==> src/rtl/pipelined_nadder.sv <==
// Pipelined N-bit adder/subtractor: STAGES registered carry chunks, valid/ready handshake with a global stall.
// Optional macro PADDER_SAT_EN clamps the result to the signed range on overflow.
module pipelined_nadder #(
  parameter int N      = 32,
  parameter int STAGES = 4
) (
  input  logic         clk,
  input  logic         reset,
  input  logic         in_valid,
  output logic         in_ready,
  input  logic [N-1:0] a,
  input  logic [N-1:0] b,
  input  logic         cin,
  input  logic         sub,
  output logic         out_valid,
  input  logic         out_ready,
  output logic [N-1:0] s,
  output logic         cout,
  output logic         ovf
);

  localparam int C = (STAGES > 0) ? N / STAGES : N;

  if (STAGES < 1 || STAGES > N || ((STAGES > 0) ? (N % STAGES) : 1) != 0) begin : g_bad_cfg
    $fatal(1, "pipelined_nadder: STAGES must be in 1..N and divide N");
  end

  logic advance_s;

  assign advance_s = !out_valid || out_ready;
  assign in_ready  = advance_s;

  genvar k;
  for (k = 0; k < STAGES; k++) begin : g_stage
    // Stage k consumes the low chunk of the remaining operand bits and forwards the rest.
    localparam int LO = k * C;
    localparam int RW = N - LO;

    logic              v_in_s;
    logic              c_in_s;
    logic [RW-1:0]     a_in_s;
    logic [RW-1:0]     b_in_s;
    logic [C:0]        chunk_s;
    logic [LO+C-1:0]   s_next_s;
    logic [LO+C-1:0]   s_final_s;
    logic              v_r;
    logic              c_r;
    logic [LO+C-1:0]   s_r;

    if (k == 0) begin : g_head
      assign v_in_s   = in_valid;
      assign c_in_s   = sub ? 1'b1 : cin;
      assign a_in_s   = a;
      assign b_in_s   = sub ? ~b : b;
      assign s_next_s = chunk_s[C-1:0];
    end else begin : g_tail
      assign v_in_s   = g_stage[k-1].v_r;
      assign c_in_s   = g_stage[k-1].c_r;
      assign a_in_s   = g_stage[k-1].g_mid.a_r;
      assign b_in_s   = g_stage[k-1].g_mid.b_r;
      assign s_next_s = {chunk_s[C-1:0], g_stage[k-1].s_r};
    end

    assign chunk_s = {1'b0, a_in_s[C-1:0]} + {1'b0, b_in_s[C-1:0]} + {{C{1'b0}}, c_in_s};

    if (k < STAGES - 1) begin : g_mid
      logic [RW-C-1:0] a_r;
      logic [RW-C-1:0] b_r;

      assign s_final_s = s_next_s;

      // Carry the unused high operand bits forward (b already inverted for subtract).
      always_ff @(posedge clk) begin
        if (reset) begin
          a_r <= {(RW-C){1'b0}};
          b_r <= {(RW-C){1'b0}};
        end else if (advance_s) begin
          a_r <= a_in_s[RW-1:C];
          b_r <= b_in_s[RW-1:C];
        end
      end
    end else begin : g_last
      logic ovf_next_s;
      logic ovf_r;

      assign ovf_next_s = (a_in_s[RW-1] == b_in_s[RW-1]) && (s_next_s[N-1] != a_in_s[RW-1]);

`ifdef PADDER_SAT_EN
      // Overflow direction follows the common operand sign.
      always_comb begin
        if (ovf_next_s) begin
          s_final_s = a_in_s[RW-1] ? {1'b1, {(N-1){1'b0}}} : {1'b0, {(N-1){1'b1}}};
        end else begin
          s_final_s = s_next_s;
        end
      end
`else
      assign s_final_s = s_next_s;
`endif

      // Registered signed-overflow flag of the output stage.
      always_ff @(posedge clk) begin
        if (reset) begin
          ovf_r <= 1'b0;
        end else if (advance_s) begin
          ovf_r <= ovf_next_s;
        end
      end
    end

    // Per-stage valid, carry and low result bits; every stage holds together on a stall.
    always_ff @(posedge clk) begin
      if (reset) begin
        v_r <= 1'b0;
        c_r <= 1'b0;
        s_r <= {(LO+C){1'b0}};
      end else if (advance_s) begin
        v_r <= v_in_s;
        c_r <= chunk_s[C];
        s_r <= s_final_s;
      end
    end
  end

  assign out_valid = g_stage[STAGES-1].v_r;
  assign s         = g_stage[STAGES-1].s_r;
  assign cout      = g_stage[STAGES-1].c_r;
  assign ovf       = g_stage[STAGES-1].g_last.ovf_r;

endmodule

==> config.mk <==
export PLATFORM = ihp-sg13g2
export DESIGN_NAME = pipelined_nadder
export DESIGN_NICKNAME = d
export VERILOG_FILES = /design/src/rtl/pipelined_nadder.sv
export SDC_FILE = /design/constraint.sdc
export NUM_CORES = 1
export LEC_CHECK = 0
export BUFFER_PORTS_ARGS = -buffer_cell sg13g2_buf_4
export CORE_MARGIN = 35
export CORE_UTILIZATION = 30
export CTS_BUF_LIST = sg13g2_buf_4 sg13g2_buf_8
export CTS_CLUSTER_SIZE = 6
export DETAILED_ROUTE_END_ITERATION = 8
export GPL_TIMING_DRIVEN = 1
export REMOVE_ABC_BUFFERS = 1
export SLEW_MARGIN = 20
export SYNTH_ARGS = -nofsm -noshare
export SYNTH_HDL_FRONTEND = slang
export SYNTH_SLANG_ARGS = --single-unit
==> constraint.sdc <==
create_clock -name clk -period 1.7 [get_ports clk]
set_input_delay 0.34 -clock clk [delete_from_list [all_inputs] [get_ports clk]]
set_output_delay 0.34 -clock clk [all_outputs]
set_load 0.05 [all_outputs]
==> impl_results.html <==
<table>
<tr><th>Metric</th><th>Value</th></tr>
<tr><th colspan="2">Power and ir drop</th></tr>
<tr><td>Leakage dissipation</td><td>2.27 uW</td></tr>
<tr><td>Switching share of power</td><td>0.174</td></tr>
<tr><td>Net load switching power</td><td>1830 uW</td></tr>
<tr><td>Logic gate share of total power</td><td>0.075</td></tr>
<tr><td>Overall Power</td><td>10,500 uW</td></tr>
<tr><td>Part of the power in the clock network</td><td>0.325</td></tr>
<tr><td>IR Drop Worst-Case VDD</td><td>16.1 mV</td></tr>
<tr><td>Portion of total power attributed to sequential cells</td><td>0.601</td></tr>
<tr><td>Ratio of total power to cell area</td><td>485 nW/um2</td></tr>
<tr><td>Power Internal</td><td>8690 uW</td></tr>
<tr><th colspan="2">Cells and area</th></tr>
<tr><td>Growth of design area from synthesis to finish</td><td>24.9%</td></tr>
<tr><td>Net count reported at finish</td><td>1,556</td></tr>
<tr><td>Share of cells above drive strength 1</td><td>0.129</td></tr>
<tr><td>Utilization after layout</td><td>0.385</td></tr>
<tr><td>Number of filler cells placed in the layout</td><td>3,562</td></tr>
<tr><td>Finished Layout Cells</td><td>1,491</td></tr>
<tr><td>Count of antenna diodes in the layout</td><td>0</td></tr>
<tr><th colspan="2">Synth</th></tr>
<tr><td>Avg Synthesized Cell Area</td><td>15.5 um2</td></tr>
<tr><td>Seq/Total Area, Yosys</td><td>0.522</td></tr>
<tr><td>Dominant combinational cell family by area after synthesis</td><td>simple AND/OR/NAND/NOR gates</td></tr>
<tr><td>Netlist cell types</td><td>36</td></tr>
<tr><td>Share of the synthesized area in compound gates (AO/OA/AOI/OAI)</td><td>0.121</td></tr>
<tr><td>Cells after synthesis</td><td>1,119</td></tr>
<tr><td>Multiplexer fraction of the synthesized cell area</td><td>0.00543</td></tr>
<tr><td>XOR/XNOR share of the synthesized area</td><td>0.0668</td></tr>
<tr><td>Post-synthesis cell area</td><td>17,400 um2</td></tr>
<tr><td>Fraction of the mapped netlist area in simple logic gates</td><td>0.241</td></tr>
<tr><td>Cells taking the most area after synthesis</td><td>sg13g2_dfrbpq_1 (52%), sg13g2_nand2_1 (12%), sg13g2_a21oi_1 (8.4%)</td></tr>
<tr><td>Yosys warns</td><td>1</td></tr>
<tr><td>Main flop type after synthesis</td><td>sg13g2_dfrbpq_1</td></tr>
<tr><td>Top-count cell post-synth</td><td>sg13g2_nand2_1</td></tr>
<tr><td>Synth top cells by count</td><td>sg13g2_nand2_1 (291), sg13g2_dfrbpq_1 (185), sg13g2_a21oi_1 (161)</td></tr>
<tr><td>Flop and latch count out of synthesis</td><td>185</td></tr>
<tr><td>Yosys top cell by area</td><td>sg13g2_dfrbpq_1</td></tr>
<tr><td>Fraction of synthesized cell area taken by the top area cell type</td><td>0.522</td></tr>
<tr><th colspan="2">Worst setup path</th></tr>
<tr><td>Crit-path max FO</td><td>5</td></tr>
<tr><td>Req. time, crit path</td><td>1.88 ns</td></tr>
<tr><td>Arrival time worst endpoint</td><td>1.62 ns</td></tr>
<tr><td>Cells along the critical path</td><td>a22oi_1 -&gt; nand2_1 -&gt; a21o_1 -&gt; nand4_1 -&gt; nand4_1 -&gt; mux2_1 -&gt; a21oi_1</td></tr>
<tr><td>Worst path max stage delay</td><td>0.32 ns</td></tr>
<tr><td>Worst setup SP type</td><td>register</td></tr>
<tr><td>Cell repeated most along the worst path</td><td>sg13g2_nand4_1</td></tr>
<tr><td>CP endpoint kind</td><td>register</td></tr>
<tr><td>Max stage delay cell, worst path</td><td>sg13g2_nand4_1</td></tr>
<tr><td>Critical Setup Path Class</td><td>register to register</td></tr>
<tr><th colspan="2">Clock network</th></tr>
<tr><td>Number of buffers created by CTS</td><td>49</td></tr>
<tr><td>Register clock-pin slew on the reported worst setup and hold paths</td><td>0.03 ns</td></tr>
<tr><td>CTS Root Buffer Type</td><td>sg13g2_buf_8</td></tr>
<tr><td>Clock Path Buffers</td><td>3</td></tr>
<tr><td>Clock Latency Late Sink</td><td>0.31 ns</td></tr>
<tr><td>Post-CTS setup repair buffer count</td><td>0</td></tr>
<tr><td>Number of instances resized during post-cts repair</td><td>0</td></tr>
<tr><td>CTS tree</td><td>built</td></tr>
<tr><td>Hold-fix buffer count after cts</td><td>0</td></tr>
<tr><td>TritonCTS sink count</td><td>185</td></tr>
<tr><td>Deepest level of the CTS H-tree</td><td>5</td></tr>
<tr><th colspan="2">Drt</th></tr>
<tr><td>Via/cell ratio</td><td>5.25</td></tr>
<tr><td>Via Count</td><td>7,830</td></tr>
<tr><td>DR WL Metal4</td><td>369 um</td></tr>
<tr><td>Wire length on Metal3</td><td>15,000 um</td></tr>
<tr><td>Count of antenna-violating nets left after detailed routing</td><td>0</td></tr>
<tr><td>Routed length per placed instance</td><td>23.2 um</td></tr>
<tr><td>DRC viols</td><td>0</td></tr>
<tr><td>Iteration-0 DRC Markers</td><td>260</td></tr>
<tr><td>Routed length on Metal2</td><td>19,200 um</td></tr>
<tr><td>Total wire length</td><td>34,500 um</td></tr>
<tr><td>Number of iterations in the first detailed-routing pass</td><td>4</td></tr>
<tr><th colspan="2">Die</th></tr>
<tr><td>Die Outline Area</td><td>96,500 um2</td></tr>
<tr><td>Chip Height</td><td>311 um</td></tr>
<tr><td>Number of primary I/O pins</td><td>106</td></tr>
<tr><td>Width of the chip</td><td>311 um</td></tr>
<tr><td>Number of cell rows</td><td>62</td></tr>
<tr><td>Effective utilization at floorplan</td><td>0.308</td></tr>
<tr><td># Taps</td><td>0</td></tr>
<tr><td>Placeable core region</td><td>56,400 um2</td></tr>
<tr><th colspan="2">Job</th></tr>
<tr><td>Maxcap violations</td><td>0</td></tr>
<tr><th colspan="2">STA</th></tr>
<tr><td>Final worst path period share</td><td>0.846</td></tr>
<tr><td>Setup repair after global routing missed its margin</td><td>no</td></tr>
<tr><td>Transition time at the pin with the least slew margin</td><td>0.371 ns</td></tr>
<tr><td>Time the worst path needs with I/O delays and setup</td><td>1.44 ns</td></tr>
<tr><td>Max-Slew Margin vs Limit</td><td>0.852</td></tr>
<tr><td>Fmax</td><td>696 MHz</td></tr>
<tr><td>Pins over their fanout limit</td><td>1</td></tr>
<tr><td>Max Slew Vio Count</td><td>0</td></tr>
<tr><td>Final Hold Fails</td><td>0</td></tr>
<tr><td>Worst Setup Slack, final</td><td>0.262 ns</td></tr>
<tr><td>Min Hold Slack</td><td>0.200 ns</td></tr>
<tr><td>Count of endpoints failing setup in the final report</td><td>0</td></tr>
<tr><td>Largest clock skew in the final design</td><td>0.00760 ns</td></tr>
<tr><th colspan="2">GRT</th></tr>
<tr><td>Number of global-route vias before repair</td><td>8,175</td></tr>
<tr><td>Grt ovf</td><td>0</td></tr>
<tr><td>Wire length of the first global-routing pass</td><td>53,800 um</td></tr>
<tr><td>Number of antenna violations at the first check in global routing</td><td>0</td></tr>
<tr><td>Pin count of the biggest net entering global routing</td><td>17</td></tr>
<tr><td>All-Layer GR Usage</td><td>0.0468</td></tr>
<tr><th colspan="2">Status</th></tr>
<tr><td>Failing checks</td><td>max-fanout violations</td></tr>
<tr><td>Result of the run</td><td>finished with violations</td></tr>
<tr><th colspan="2">Placement</th></tr>
<tr><td>Pre-CTS WS</td><td>0.130 ns</td></tr>
<tr><td>Placed Cells incl. Taps</td><td>1,435</td></tr>
<tr><td>I/O Buffers</td><td>105</td></tr>
<tr><td>Routability cong.</td><td>0.493</td></tr>
<tr><td>Post-DP HPWL</td><td>27,300 um</td></tr>
<tr><th colspan="2">Min path</th></tr>
<tr><td>Hold Path Class</td><td>input port to register</td></tr>
</table>
==> layout by cell type, fill, tap and decap left out, types with 7 or more instances in the layout <==
master           synthesis  routed
sg13g2_a21o_1            7       7
sg13g2_a21oi_1         161     161
sg13g2_a221oi_1          8       8
sg13g2_a22oi_1           7       7
sg13g2_and2_1           13      13
sg13g2_buf_1            79      86
sg13g2_buf_2             5      21
sg13g2_buf_4             0     107
sg13g2_buf_8             2      53
sg13g2_dfrbpq_1        185     185
sg13g2_inv_1            18      25
sg13g2_nand2_1         291     291
sg13g2_nand2b_1         11      11
sg13g2_nand3_1          11      11
sg13g2_nand4_1           9       9
sg13g2_nor2_1           96      96
sg13g2_nor2b_1           9       9
sg13g2_nor3_1           49      49
sg13g2_o21ai_1          35      35
sg13g2_or2_1             7       7
sg13g2_tiehi             1     185
sg13g2_xnor2_1          43      43
sg13g2_xor2_1           37      37
==> power by group through the flow <==
stage | Clock [uW] | Combinational (uW) | Sequential (uW)
2_1_floorplan | 0 | 446 | 6380
3_3_place_gp | 0 | 769 | 6360
3_5_place_dp | 0 | 787 | 6370
4_1_cts | 3510 | 791 | 6320
5_1_grt | 3690 | 884 | 6330
6_report | 3410 | 786 | 6320
==> kinds of logic after synthesis <==
| family | count (synthesis) |
|---|---|
| muxes | 5 |
| buffers and inverters | 104 |
| DFF | 185 |
| other | 1 |
| xor gates and xnor gates | 80 |
| and+or+nand+nor | 523 |
| AOI/OAI and AO/OA | 221 |
==> sequential cells by signal (all words and copies together) (netlist names) <==
signal and cells:
g_stage.c_r 3, s 32, g_stage.s_r 48, g_stage.g_mid.b_r 48, g_stage.v_r 3, cout 1
g_stage.g_mid.a_r 48, out_valid 1, ovf 1
==> per-stage QoR <==
stage	instance area, um2	TNS [ns]
3_3_place_gp	20500	0
4_1_cts	21700	0
2_1_floorplan	18000	-1280.09
5_1_grt	21700	0
3_5_place_dp	20500	0
6_report	21700	0
==> layout make-up <==
type | count | area, um2 | area share
multi-input cells | 829 | 7540 | 0.347
inverters | 18 | 98.0 | 0.00452
repair buffers | 218 | 2460 | 0.113
clock buffers | 49 | 1160 | 0.0533
tie cells | 185 | 1340 | 0.0619
flip-flops and latches | 185 | 9060 | 0.418
clock inverters | 7 | 38.1 | 0.00176
==> path summary, 6_finish.rpt <==
kind                                start                       to  cells after the start  slack, ns
setup reg to reg  g_stage[0].g_mid.a_r[1]       g_stage[1].s_r[14]                      7       0.26
hold / removal                      a[14]  g_stage[0].g_mid.a_r[6]                      3       0.20
setup / recovery  g_stage[0].g_mid.a_r[1]       g_stage[1].s_r[14]                      7       0.26
hold reg to reg         g_stage[2].s_r[5]        g_stage[2].s_r[5]                      2       0.29
==> routing by layer <==
metal | GRT usage | share of wire
Metal5 | 0 | 0
Metal4 | 0.000434 | 0.011
Metal3 | 0.0751 | 0.43
Metal2 | 0.116 | 0.56
==> worst max-delay path, delay by kind of cell, from the launching register on <==
kind	cells	cell delay, ns
AOI/OAI and AO/OA	3	0.39
muxes	1	0.21
and+or+nand+nor	3	0.48
DFF	1	0.23
(Power assumes the default switching activity.)
